==> src/rtl/rename_freelist.sv <==
//------------------------------------------------------------------------------
// Module   : rename_freelist
// Purpose  : Physical-register free list for rename with flush rollback.
// Options  : FREELIST_DUP_CHECK_EN - is_free bitmap and sticky dup_err.
// Revision : 1.0 - initial release
//------------------------------------------------------------------------------
`default_nettype none

module rename_freelist #(
   parameter int NUM_PREG     = 64,
   parameter int NUM_AREG     = 32,
   parameter int ALLOC_WIDTH  = 2,
   parameter int COMMIT_WIDTH = 2,
   localparam int PREG_W      = $clog2(NUM_PREG),
   localparam int PTR_W       = PREG_W + 1,
   localparam int CNT_W       = $clog2(NUM_PREG + 1)
) (
   input  logic                           clk,
   input  logic                           resetn,
   input  logic                           alloc_valid,
   input  logic [ALLOC_WIDTH-1:0]         alloc_req,
   output logic                           alloc_ready,
   output logic [ALLOC_WIDTH*PREG_W-1:0]  alloc_preg,
   input  logic [COMMIT_WIDTH-1:0]        commit_valid,
   input  logic [COMMIT_WIDTH*PREG_W-1:0] commit_old_preg,
   input  logic                           flush,
   output logic [CNT_W-1:0]               free_count,
   output logic                           dup_err
);

   localparam int c_INIT_FREE = NUM_PREG - NUM_AREG;

   logic [PREG_W-1:0] r_fl [NUM_PREG];
   logic [PTR_W-1:0]  r_head;
   logic [PTR_W-1:0]  r_commitHead;
   logic [PTR_W-1:0]  r_tail;
   logic [CNT_W-1:0]  r_freeCount;

   logic [PTR_W-1:0]  w_allocOfs  [ALLOC_WIDTH];
   logic [PTR_W-1:0]  w_commitOfs [COMMIT_WIDTH];
   logic [PTR_W-1:0]  w_allocCnt;
   logic [PTR_W-1:0]  w_commitCnt;
   logic [PREG_W-1:0] w_allocId   [ALLOC_WIDTH];
   logic [PREG_W-1:0] w_relIdx    [COMMIT_WIDTH];
   logic              w_fire;
   logic [PTR_W-1:0]  w_headNext;
   logic [PTR_W-1:0]  w_commitHeadNext;
   logic [PTR_W-1:0]  w_tailNext;

   // Exclusive prefix popcounts give each valid slot its compacted offset.
   always_comb begin
      logic [PTR_W-1:0] acc;
      acc = '0;
      for (int i = 0; i < ALLOC_WIDTH; i++) begin
         w_allocOfs[i] = acc;
         acc = acc + PTR_W'(alloc_req[i]);
      end
      w_allocCnt = acc;
   end

   always_comb begin
      logic [PTR_W-1:0] acc;
      acc = '0;
      for (int j = 0; j < COMMIT_WIDTH; j++) begin
         w_commitOfs[j] = acc;
         acc = acc + PTR_W'(commit_valid[j]);
      end
      w_commitCnt = acc;
   end

   generate
      for (genvar i = 0; i < ALLOC_WIDTH; i++) begin : g_allocSlot
         logic [PTR_W-1:0] w_ptr;
         assign w_ptr        = r_head + w_allocOfs[i];
         assign w_allocId[i] = r_fl[w_ptr[PREG_W-1:0]];
         assign alloc_preg[i*PREG_W +: PREG_W] = w_allocId[i];
      end
      for (genvar j = 0; j < COMMIT_WIDTH; j++) begin : g_relSlot
         logic [PTR_W-1:0] w_ptr;
         assign w_ptr       = r_tail + w_commitOfs[j];
         assign w_relIdx[j] = w_ptr[PREG_W-1:0];
      end
   endgenerate

   assign alloc_ready      = !flush && (r_freeCount >= CNT_W'(w_allocCnt));
   assign w_fire           = alloc_valid && alloc_ready;
   assign w_commitHeadNext = r_commitHead + w_commitCnt;
   assign w_tailNext       = r_tail + w_commitCnt;
   // Flush rewinds to the committed point including this cycle's retirements.
   assign w_headNext       = flush  ? w_commitHeadNext :
                             w_fire ? r_head + w_allocCnt : r_head;
   assign free_count       = r_freeCount;

   always_ff @(posedge clk or negedge resetn) begin
      if (!resetn) begin
         for (int i = 0; i < NUM_PREG; i++)
            r_fl[i] <= (i < c_INIT_FREE) ? PREG_W'(NUM_AREG + i) : '0;
         r_head       <= '0;
         r_commitHead <= '0;
         r_tail       <= PTR_W'(c_INIT_FREE);
         r_freeCount  <= CNT_W'(c_INIT_FREE);
      end else begin
         for (int j = 0; j < COMMIT_WIDTH; j++)
            if (commit_valid[j])
               r_fl[w_relIdx[j]] <= commit_old_preg[j*PREG_W +: PREG_W];
         r_head       <= w_headNext;
         r_commitHead <= w_commitHeadNext;
         r_tail       <= w_tailNext;
         r_freeCount  <= CNT_W'(w_tailNext - w_headNext);
      end
   end

`ifdef FREELIST_DUP_CHECK_EN
   logic [NUM_PREG-1:0] r_isFree;
   logic [NUM_PREG-1:0] w_isFreeNext;
   logic                r_dupErr;
   logic                w_dup;

   always_comb begin
      logic [PTR_W-1:0]  specCnt;
      logic [PTR_W-1:0]  idx;
      logic [PREG_W-1:0] oldJ;
      w_isFreeNext = r_isFree;
      w_dup        = 1'b0;
      idx          = '0;
      oldJ         = '0;
      specCnt      = r_head - w_commitHeadNext;
      if (w_fire)
         for (int i = 0; i < ALLOC_WIDTH; i++)
            if (alloc_req[i]) w_isFreeNext[w_allocId[i]] = 1'b0;
      if (flush)
         for (int k = 0; k < NUM_PREG; k++) begin
            idx = w_commitHeadNext + PTR_W'(k);
            if (PTR_W'(k) < specCnt) w_isFreeNext[r_fl[idx[PREG_W-1:0]]] = 1'b1;
         end
      for (int j = 0; j < COMMIT_WIDTH; j++) begin
         oldJ = commit_old_preg[j*PREG_W +: PREG_W];
         if (commit_valid[j]) begin
            if (r_isFree[oldJ]) w_dup = 1'b1;
            for (int m = j + 1; m < COMMIT_WIDTH; m++)
               if (commit_valid[m] && commit_old_preg[m*PREG_W +: PREG_W] == oldJ)
                  w_dup = 1'b1;
            w_isFreeNext[oldJ] = 1'b1;
         end
      end
   end

   always_ff @(posedge clk or negedge resetn) begin
      if (!resetn) begin
         for (int i = 0; i < NUM_PREG; i++) r_isFree[i] <= (i >= NUM_AREG);
         r_dupErr <= 1'b0;
      end else begin
         r_isFree <= w_isFreeNext;
         r_dupErr <= r_dupErr | w_dup;
      end
   end

   assign dup_err = r_dupErr;
`else
   assign dup_err = 1'b0;
`endif

`ifndef SYNTHESIS
   always @(posedge clk)
      if (resetn) a_noOverflow: assert (r_freeCount <= CNT_W'(NUM_PREG));
`endif

endmodule

`default_nettype wire

==> config.mk <==
export PLATFORM = asap7
export DESIGN_NAME = rename_freelist
export DESIGN_NICKNAME = d
export VERILOG_FILES = /design/src/rtl/rename_freelist.sv
export SDC_FILE = /design/constraint.sdc
export NUM_CORES = 1
export LEC_CHECK = 0
export ABC_CLOCK_PERIOD_IN_PS = 350
export BUFFER_PORTS_ARGS = -buffer_cell BUFx4_ASAP7_75t_R
export CORE_AREA = 1.2 1.2 30.6 30.8
export CORNER = BC
export CTS_BUF_LIST = BUFx16f_ASAP7_75t_R
export DETAILED_ROUTE_END_ITERATION = 6
export DIE_AREA = 0 0 31.8 32
export GPL_ROUTABILITY_DRIVEN = 0
export PLACE_DENSITY = 0.7
export SLEW_MARGIN = 15
export SYNTH_ARGS = -nofsm -noshare
export SYNTH_HDL_FRONTEND = slang
export SYNTH_SLANG_ARGS = --single-unit
==> constraint.sdc <==
# times in ps, capacitances in fF
create_clock -name clk -period 350 [get_ports clk]
set_input_delay 35 -clock clk [delete_from_list [all_inputs] [get_ports clk]]
set_output_delay 35 -clock clk [all_outputs]
set_load 2 [all_outputs]
# Word-level counts from Yosys, hierarchy flattened
# Index checks and enable logic that the tools add are counted.
dict set report totals {
  ff_bits 412
  latchBits 0
  mem_bits_rw 0
  romBits 0
  out_inout_bits 21
  n_memories 0
}
dict set report classes {
  add_sub_neg 8
  multipliers 0
  n_div 0
  n_lt_le_gt_ge 7
  eq_ne 0
  shifts 0
  mux 16
  bitwise 4
  n_reduce_logical 5
}
# cell n
set ops {}
lappend ops {{bitwise mux 384 bit} 2}
lappend ops {{2-to-1 mux 384 bit} 2}
lappend ops {{binary-select mux 6 bit (select 6 bit)} 2}
lappend ops {{demux 6 bit (select 6 bit)} 2}
lappend ops {{2-to-1 mux 6 bit} 6}
lappend ops {{>= comparator 7 bit (second input constant)} 4}
lappend ops {{inverter 6 -> 7 bit} 4}
lappend ops {{adder 7 x 2 -> 7 bit} 3}
lappend ops {{less-than comparator 7 x 1 -> 1 bit (second input constant)} 2}
lappend ops {{2-to-1 mux 7 bit} 2}
lappend ops {{adder 6 x 1 -> 6 bit} 2}
lappend ops {{>= comparator 7 x 2 -> 1 bit} 1}
lappend ops {{subtractor 7 bit} 1}
lappend ops {{adder 1 x 1 -> 2 bit} 2}
lappend ops {{logical AND 1 bit} 4}
lappend ops {{zero test 1 bit} 1}

# Logic depth before layout (Yosys ltp)
# Gate-level depths: netlist of run 1.
dict set report logic_depth {
  word_depth 9
  depth_mapped 12
}

# Worst setup path after synthesis of run 1
# OpenSTA, ideal clock, no wires.
dict set report synth_timing {
  path_type {input to register}
  start {input commit_valid[0]}
  end {register r_freeCount[6], in the netlist free_count[6]}
  setup_ps 15.1
  arrival_time_ps 321.3
  slack_ps 13.5
  stages 12
  path_cell_list {INVx1 FAx1 OR3x1 AO21x1 OA21x2 OA211x2 INVx1 FAx1 OA221x2 OA211x2 OR4x1 XNOR2x1}
}
dict set report synth_between {
  elab_cells_between_ends 5
  cone_classes {add/sub (4); mux (1)}
}
# item line_no
set synth_rtl {}
lappend synth_rtl {{from (decl)} 24} ;# input logic [COMMIT_WIDTH-1:0] commit_valid,
lappend synth_rtl {{adder 1 x 1 -> 2 bit} 66} ;# acc = acc + PTR_W'(commit_valid[j]);
lappend synth_rtl {{adder 7 x 2 -> 7 bit} 88} ;# assign w_tailNext = r_tail + w_commitCnt;
lappend synth_rtl {{named net w_tailNext[0]} 48} ;# logic [PTR_W-1:0] w_tailNext;
lappend synth_rtl {{subtractor 7 bit} 109} ;# r_freeCount <= CNT_W'(w_tailNext - w_headNext);
lappend synth_rtl {{to (signal assigned)} 101} ;# r_freeCount <= CNT_W'(c_INIT_FREE);
lappend synth_rtl {{to (signal assigned)} 109}
lappend synth_rtl {{to (decl)} 37} ;# logic [CNT_W-1:0] r_freeCount;
# The timed path passes the listed nets, and every way through them passes these cells.

# Worst setup path in the final report of run 1
dict set report layout_timing {
  start {register r_head[0]}
  end {output alloc_preg[7]}
}
dict set report layout_between {
  elab_chain_cells 5
}
# item line_no
set layout_rtl {}
lappend layout_rtl {{from (decl)} 34} ;# logic [PTR_W-1:0] r_head;
lappend layout_rtl {{from (signal assigned)} 106} ;# r_head <= w_headNext;
lappend layout_rtl {{adder 6 x 1 -> 6 bit} 74} ;# assign w_ptr = r_head + w_allocOfs[i];
lappend layout_rtl {{inverter 6 -> 7 bit (not written as such)} 75} ;# assign w_allocId[i] = r_fl[w_ptr[PREG_W-1:0]];
lappend layout_rtl {{binary-select mux 6 bit (select 6 bit)} 75}
lappend layout_rtl {{2-to-1 mux 6 bit (not written as such) (2 in a row)} 75}
lappend layout_rtl {{to (decl)} 23} ;# output logic [ALLOC_WIDTH*PREG_W-1:0] alloc_preg,
# Every way passes these cells. The select of a mux whose other input is x is not followed.

==> qor.csv, run 1 <==
stage,metric,value,unit
layout,fraction of layout instances using a drive strength above 1,0.244,
layout,diode count,0,
pwr,power share of the clock group,0.098,
global_route,pin count of the biggest net entering global routing,100,
global_route,GRT overflow,0,
critical_path,critical path class,reg2out,
die,die area,1020,um^2
yosys,Mapped Area,429,um^2
routing,final wirelength,14600,um
worst_hold_path,Hold Path Class,in2async,
global_route,vias in the first global route,31300,
place,post-DP HPWL,8630,um
yosys,Synth top area share,0.364,
routing,First-pass DRT Iterations,6,
routing,drt wl/cell,3.70,um
routing,via count,38200,
timing,Final Critical Period,405,ps
die,die width,31.8,um
timing,Final Cycle Share,1.16,
pwr,PwrDens,30600,nW/um^2
pwr,sw frac,0.419,
die,num ports,41,
routing,Via density,9.70,
critical_path,"Buf+Inv Stages, Crit Path",4,
pwr,Pint,8310,uW
timing,Final Setup Violations,12,
pwr,Sw Pwr,6000,uW
cts,CTS H-tree lvls,1,
layout,P&R area growth vs syn,9.01,%
critical_path,crit start category,register,
yosys,"FF+latch count, synth",412,
pwr,Design Power,14300,uW
cts,CTS Buf Count,24,
yosys,"top cells by count, synth","412 x DFFASRHQNx1, 411 x AO21x1, 351 x INVx1, 330 x BUFx2, 286 x OA211x2",
critical_path,CP arrival,370,ps
critical_path,CP Max Fanout,32,
timing,Final WS setup,-54.9,ps
timing,relative slew slack,0.344,
status,status,"finished, violations left",
yosys,Mapped Avg Cell Area,0.128,um^2
pwr,Comb power frac,0.647,
critical_path,Setup crit end kind,output port,
yosys,sequential-to-total area share from yosys stat,0.364,
routing,Detail Route Antenna Nets,0,
timing,Slew @ Worst Pin,210,ps
timing,Final Hold Vio Count,0,
routing,initial DRC count,1701,
yosys,synth warn,1,
critical_path,CP top delay family,simple AND/OR/NAND/NOR gates,
flow_run,maxcap violations,0,
routing,DRC viols,0,
global_route,Overall Global Routing Usage,0.162,
pwr,share of power burned in registers,0.254,
pwr,Worst VDD drop,10.0,mV
global_route,global-route wire length before repair,20200,um
timing,fin. max-slew vios,0,
status,failing checks,negative setup slack,
die,Initial Util,0.497,
die,chip height,32,um
cts,clk slew on worst S/H paths,14,ps
die,row count,109,
place,Post-Place Cells,3835,
cts,worst skew pair latency,66,ps
cts,TritonCTS clock tree,built,
yosys,Synth area leaders,"DFFASRHQNx1 36%, AO21x1 8.4%, OA211x2 7.8%",
cts,clock root cell,BUFx16f,
critical_path,CP dominant cell by count,OR3x1,
critical_path,Worst path slowest cell,DFFASRHQNx1,
die,Core ar.,863,um^2
layout,Post-Layout Cell Count,3938,
timing,Setup Skew,6.07,ps
yosys,Post-Synthesis Cells,3357,
yosys,"area leader, netlist",DFFASRHQNx1,
cts,CTS Sinks,412,
layout,nets,3670,
yosys,most frequent cell after synthesis,DFFASRHQNx1,
critical_path,Critical Path RT,315,ps
timing,RSZ-0062 raised after global routing,yes,
critical_path,critical path's largest stage delay,44,ps
timing,FMAX,2470,MHz
place,Buffers on Ports,39,
yosys,"FFs w/ async S/R, synth",1.00,
cts,CTS max path bufs,3,
pwr,leak pwr,0.254,uW
critical_path,CP cell instances,BUFx3 -> XNOR2x2 -> BUFx6f -> BUFx12f -> AND2x2 -> AO21x1 -> OA211x2 -> OR3x1 -> AND3x1 -> OR3x1 -> NAND2x1 -> BUFx4f,
yosys,dominant synthesized flop cell,DFFASRHQNx1,
yosys,Yosys cell types,40,
final timing paths:
check / from / end / slack [ps] / depth (start not counted)
min in group clk: flush / r_head[5] / 12 / 3
hold / removal: resetn / r_fl[258] / 10 / 3
setup reg to reg: r_tail[0] / free_count[6] / 16 / 11
max in group asynchronous: resetn / r_fl[308] / 236 / 3
hold reg to reg: r_tail[6] / r_tail[6] / 51 / 1
setup / recovery: r_head[0] / alloc_preg[7] / -55 / 12
cell type report:
type | count | area, um^2
clock inverters | 19 | 2.04
clock buffers | 25 | 8.02
multi-input cells | 2232 | 231
fillers | 4670 | 396
well taps | 273 | 7.96
repair buffers | 209 | 28.7
flip-flops and latches | 412 | 156
inverters | 355 | 15.6
tie cells | 413 | 18.1
registers in the layout, summed over array words and instances, names as in the netlist:
name          cells
r_commitHead      7
r_tail            7
r_fl            384
free_count        7
r_head            7
metrics by stage:
stage / hold WS [ps] / cell area [um^2] / TNS (ps) / util / worst slack, ps
floorplan: 9.21 / 447 / 0 / - / 13.5
global placement: 41.3 / 445 / 0 / 0.515 / 2.50
detailed placement: 40.2 / 445 / 0 / 0.515 / 1.96
CTS: 3.97 / 464 / -441 / 0.537 / -43.7
global route: 9.68 / 467 / -607 / 0.541 / -55.6
finish: 10.3 / 467 / -552 / 0.541 / -54.9
worst register-to-register path, stage delays in order, from the launching register on:
cell and delay (ps):
DFFASRHQNx1 49, FAx1 63, OR3x1 27, AO21x1 17
OA21x2 12, OA211x2 26, INVx1 10, FAx1 21
OA221x2 34, OA211x2 23, OR4x1 28, XNOR2x1 10
repair_timing:
action | 4_1_cts | 5_1_grt
hold buffers | 3 | 0
endpoints found under the setup margin | 12 | 12
cloned | 24 | 8
pin swaps | 17 | 29
gates resized for setup | 101 | 33
setup buffers | 15 | 9
endpoints found under the hold margin | 35 | 0
placed cells by master, fill, tap and decap left out, drive strengths merged, types with 29 or more instances in the layout:
cell / n
AO32: 261
AND3: 107
AO21: 413
NOR2: 141
OA211: 286
BUF: 234
OR3: 174
INV: 372
DFFASRHQN: 412
TIEHI: 412
NAND2: 199
AO221: 211
AOI21: 41
AND2: 260
XNOR2: 29
cells by family (layout without fill, tap and decap cells):
| logic type | Yosys count | after routing | share of synthesized area |
|---|---|---|---|
| and+or+nand+nor | 932 | 932 | 0.192 |
| other | 2 | 413 | 0.000204 |
| xor gates and xnor gates | 37 | 38 | 0.0139 |
| AOI/OAI and AO/OA | 1255 | 1255 | 0.328 |
| DFF | 412 | 412 | 0.364 |
| buffers and inverters | 712 | 608 | 0.0986 |
| adders and majority gates | 7 | 7 | 0.00265 |
per-layer routing:
metal  routed length (um)  track usage  up-vias  share of wire
M6                     51      0.00299        7         0.0035
M3                   6990        0.326     4690           0.48
M2                   4020        0.370    20500           0.28
M4                   2920       0.0597      524           0.20
M5                    561       0.0365       45          0.039
M7                     22      0.00227        -         0.0015
M1                      -            -    12400              -
power by group through the flow:
stage	Combinational [uW]	Sequential (uW)	Clock, uW
after floorplan	7180	3470	0
after global placement	8360	3660	0
after detailed placement	8400	3650	0
after CTS	8900	3620	1400
after global routing	9450	3670	1450
final	9270	3640	1410
Power figures use the tool's default switching activity.
==> inputs of run 2 (changes only) <==
--- a/config.mk
+++ b/config.mk
@@ -6,7 +6,7 @@
 export NUM_CORES = 1
 export LEC_CHECK = 0
 export ABC_CLOCK_PERIOD_IN_PS = 350
-export BUFFER_PORTS_ARGS = -buffer_cell BUFx4_ASAP7_75t_R
+export BUFFER_PORTS_ARGS = -buffer_cell BUFx2_ASAP7_75t_R
 export CORE_AREA = 1.2 1.2 30.6 30.8
 export CORNER = BC
 export CTS_BUF_LIST = BUFx16f_ASAP7_75t_R
==> qor.csv, run 2 (same netlist as run 1, synthesis figures left out) <==
stage,metric,value,unit,change
die,num ports,41,,unchanged
die,die width,31.8,um,unchanged
layout,Largest register FFs,384,,unchanged
timing,relative slew slack,0.359,,+0.0151
critical_path,crit start category,register,,
routing,initial DRC count,1652,,-2.9%
pwr,leak pwr,0.251,uW,-1.0%
timing,Final Setup Violations,12,,unchanged
timing,Final Hold Vio Count,0,,unchanged
cts,CTS max path bufs,3,,unchanged
critical_path,CP Max Fanout,18,,-44%
place,Buffers on Ports,39,,unchanged
place,post-DP HPWL,9290,um,+7.6%
global_route,global-route wire length before repair,20100,um,-0.46%
routing,final wirelength,14700,um,+0.65%
timing,hold_ws,9.41,ps,-0.922 ps
critical_path,"Buf+Inv Stages, Crit Path",4,,unchanged
cts,CTS Buf Count,24,,unchanged
pwr,PwrDens,30400,nW/um^2,-0.62%
place,Post-Place Cells,3867,,+0.83%
pwr,Design Power,14200,uW,-1.1%
timing,Final Critical Period,409,ps,+4.42 ps
timing,Setup Skew,8.59,ps,+2.52 ps
critical_path,critical path class,reg2out,,
die,die area,1020,um^2,unchanged
die,Core ar.,863,um^2,unchanged
layout,Largest Register,r_fl,,
critical_path,critical path's largest stage delay,46,ps,+3 ps
worst_hold_path,Hold Path Class,in2reg,,
global_route,Overall Global Routing Usage,0.162,,-0.000347
flow_run,maxcap violations,0,,unchanged
timing,Final Cycle Share,1.17,,+0.0126
layout,design area,465,um^2,-0.45%
timing,fin. max-slew vios,0,,unchanged
routing,routed wl M4,2930,um,+0.24%
critical_path,CP arrival,374,ps,+4 ps
routing,Via density,9.62,,-0.77%
cts,worst skew pair latency,67,ps,about the same
die,Initial Util,0.497,,unchanged
global_route,vias in the first global route,30800,,-1.5%
die,row count,109,,unchanged
timing,final setup TNS,-654,ps,-101 ps
timing,Slew @ Worst Pin,205,ps,-4.82 ps
layout,P&R area growth vs syn,8.52,%,
cts,CTS Sinks,412,,unchanged
global_route,pin count of the biggest net entering global routing,74,,-26%
routing,drt wl/cell,3.71,um,+0.32%
critical_path,Worst path slowest cell,DFFASRHQNx1,,
routing,WL M3,6950,um,-0.49%
layout,fraction of layout instances using a drive strength above 1,0.247,,+0.00322
routing,M2 wire length,4120,um,+2.4%
pwr,Worst VDD drop,9.69,mV,-3.5%
place,"Cell Area, Placed",447,um^2,+0.57%
critical_path,CP cell instances,BUFx3 -> XNOR2x2 -> BUFx6f -> BUFx12f -> AND2x4 -> AO221x1 -> OA211x2 -> OR3x1 -> AND3x1 -> OR3x1 -> OAI21x1 -> BUFx3,,
timing,RSZ-0062 raised after global routing,yes,,
cts,TritonCTS clock tree,built,,
routing,via count,38000,,-0.44%
status,status,"finished, violations left",,
cts,clk slew on worst S/H paths,14,ps,about the same
layout,Layout fillers,4668,,-0.043%
timing,Final WS setup,-59.3,ps,-4.42 ps
routing,Detail Route Antenna Nets,0,,unchanged
layout,most frequent cells in the layout,"412 x DFFASRHQNx1, 412 x TIEHIx1, 408 x AO21x1",,
critical_path,CP top delay family,simple AND/OR/NAND/NOR gates,,
cts,CTS H-tree lvls,1,,unchanged
critical_path,Critical Path RT,315,ps,about the same
cts,clock root cell,BUFx16f,,
layout,nets,3686,,+0.44%
die,chip height,32,um,unchanged
critical_path,Setup crit end kind,output port,,
routing,DRC viols,0,,unchanged
global_route,GRT overflow,0,,unchanged
status,failing checks,negative setup slack,,
routing,First-pass DRT Iterations,7,,+1
layout,diode count,0,,unchanged
timing,FMAX,2440,MHz,-1.1%
layout,Post-Layout Cell Count,3951,,+0.33%
## run 2: changes by cell type in the layout (fill, tap and decap cells not counted), moves of 2 or more
cell          previous run  this run
AND2x2                 255       250
INVx5                    4         1
BUFx3                   75       108
BUFx4                   34         2
BUFx16f                 30        28
BUFx6f                  39        50
BUFx4f                  20        11
BUFx12f                 28        15
AND2x4                   5        10
CKINVDCx6p67             2         0
BUFx2                    3        31
## run 2: tightest hold or removal path, delay by kind of cell
kind | cells | cell delay (ps)
buffers and inverters | 2 | 28
AO/OA/AOI/OAI | 1 | 22
## run 2: worst paths after layout
path	to	cells after the start	startpoint	slack [ps]
min in group asynchronous	r_tail[5]	4	resetn	11
worst min register to register	r_commitHead[6]	1	r_commitHead[6]	50
worst min-delay path	r_head[0]	3	flush	9
worst max register to register	free_count[6]	13	r_head[0]	16
max in group asynchronous	r_fl[244]	5	resetn	217
worst max-delay path	alloc_preg[11]	12	r_head[0]	-59
## run 2: metrics by stage
step | util | setup WS, ps
after detailed placement | 0.518 | 6.99
after floorplan | - | 13.5
after CTS | 0.534 | -47.6
final | 0.539 | -59.3
after global routing | 0.539 | -61.9
after global placement | 0.518 | 10.0
## run 2: metal layers
| metal | up-vias | track usage | share of wire |
|---|---|---|---|
| M1 | 12400 | - | - |
| M2 | 20400 | 0.370 | 0.28 |
| M3 | 4636 | 0.323 | 0.47 |
| M4 | 531 | 0.0625 | 0.20 |
| M5 | 29 | 0.0347 | 0.041 |
| M6 | 6 | 0.00403 | 0.0033 |
| M7 | - | 0.00130 | 0.0011 |
## run 2: power breakdown
group	switching, uW	internal, uW
sequential	853	2830
clock	712	682
combinational	4410	4670
total	5980	8180
## run 2: what timing repair did
action                     4_1_cts  5_1_grt
hold endpoints to repair        45        0
pin swaps                       40       28
gates resized for setup         63       37
setup endpoints to repair       12       13
gates cloned                     6       11
setup buffers                   12       10
hold buffers                     4        0
## run 2: layout make-up
class / count / area (um^2) / area share
tie cells: 413 / 18.1 / 0.0388
inverters: 355 / 15.6 / 0.0336
multi-input cells: 2232 / 231 / 0.496
flip-flops and latches: 412 / 156 / 0.336
clock inverters: 16 / 1.57 / 0.00339
well taps: 273 / 7.96 / 0.0171
clock buffers: 25 / 8.02 / 0.0172
repair buffers: 225 / 26.8 / 0.0577
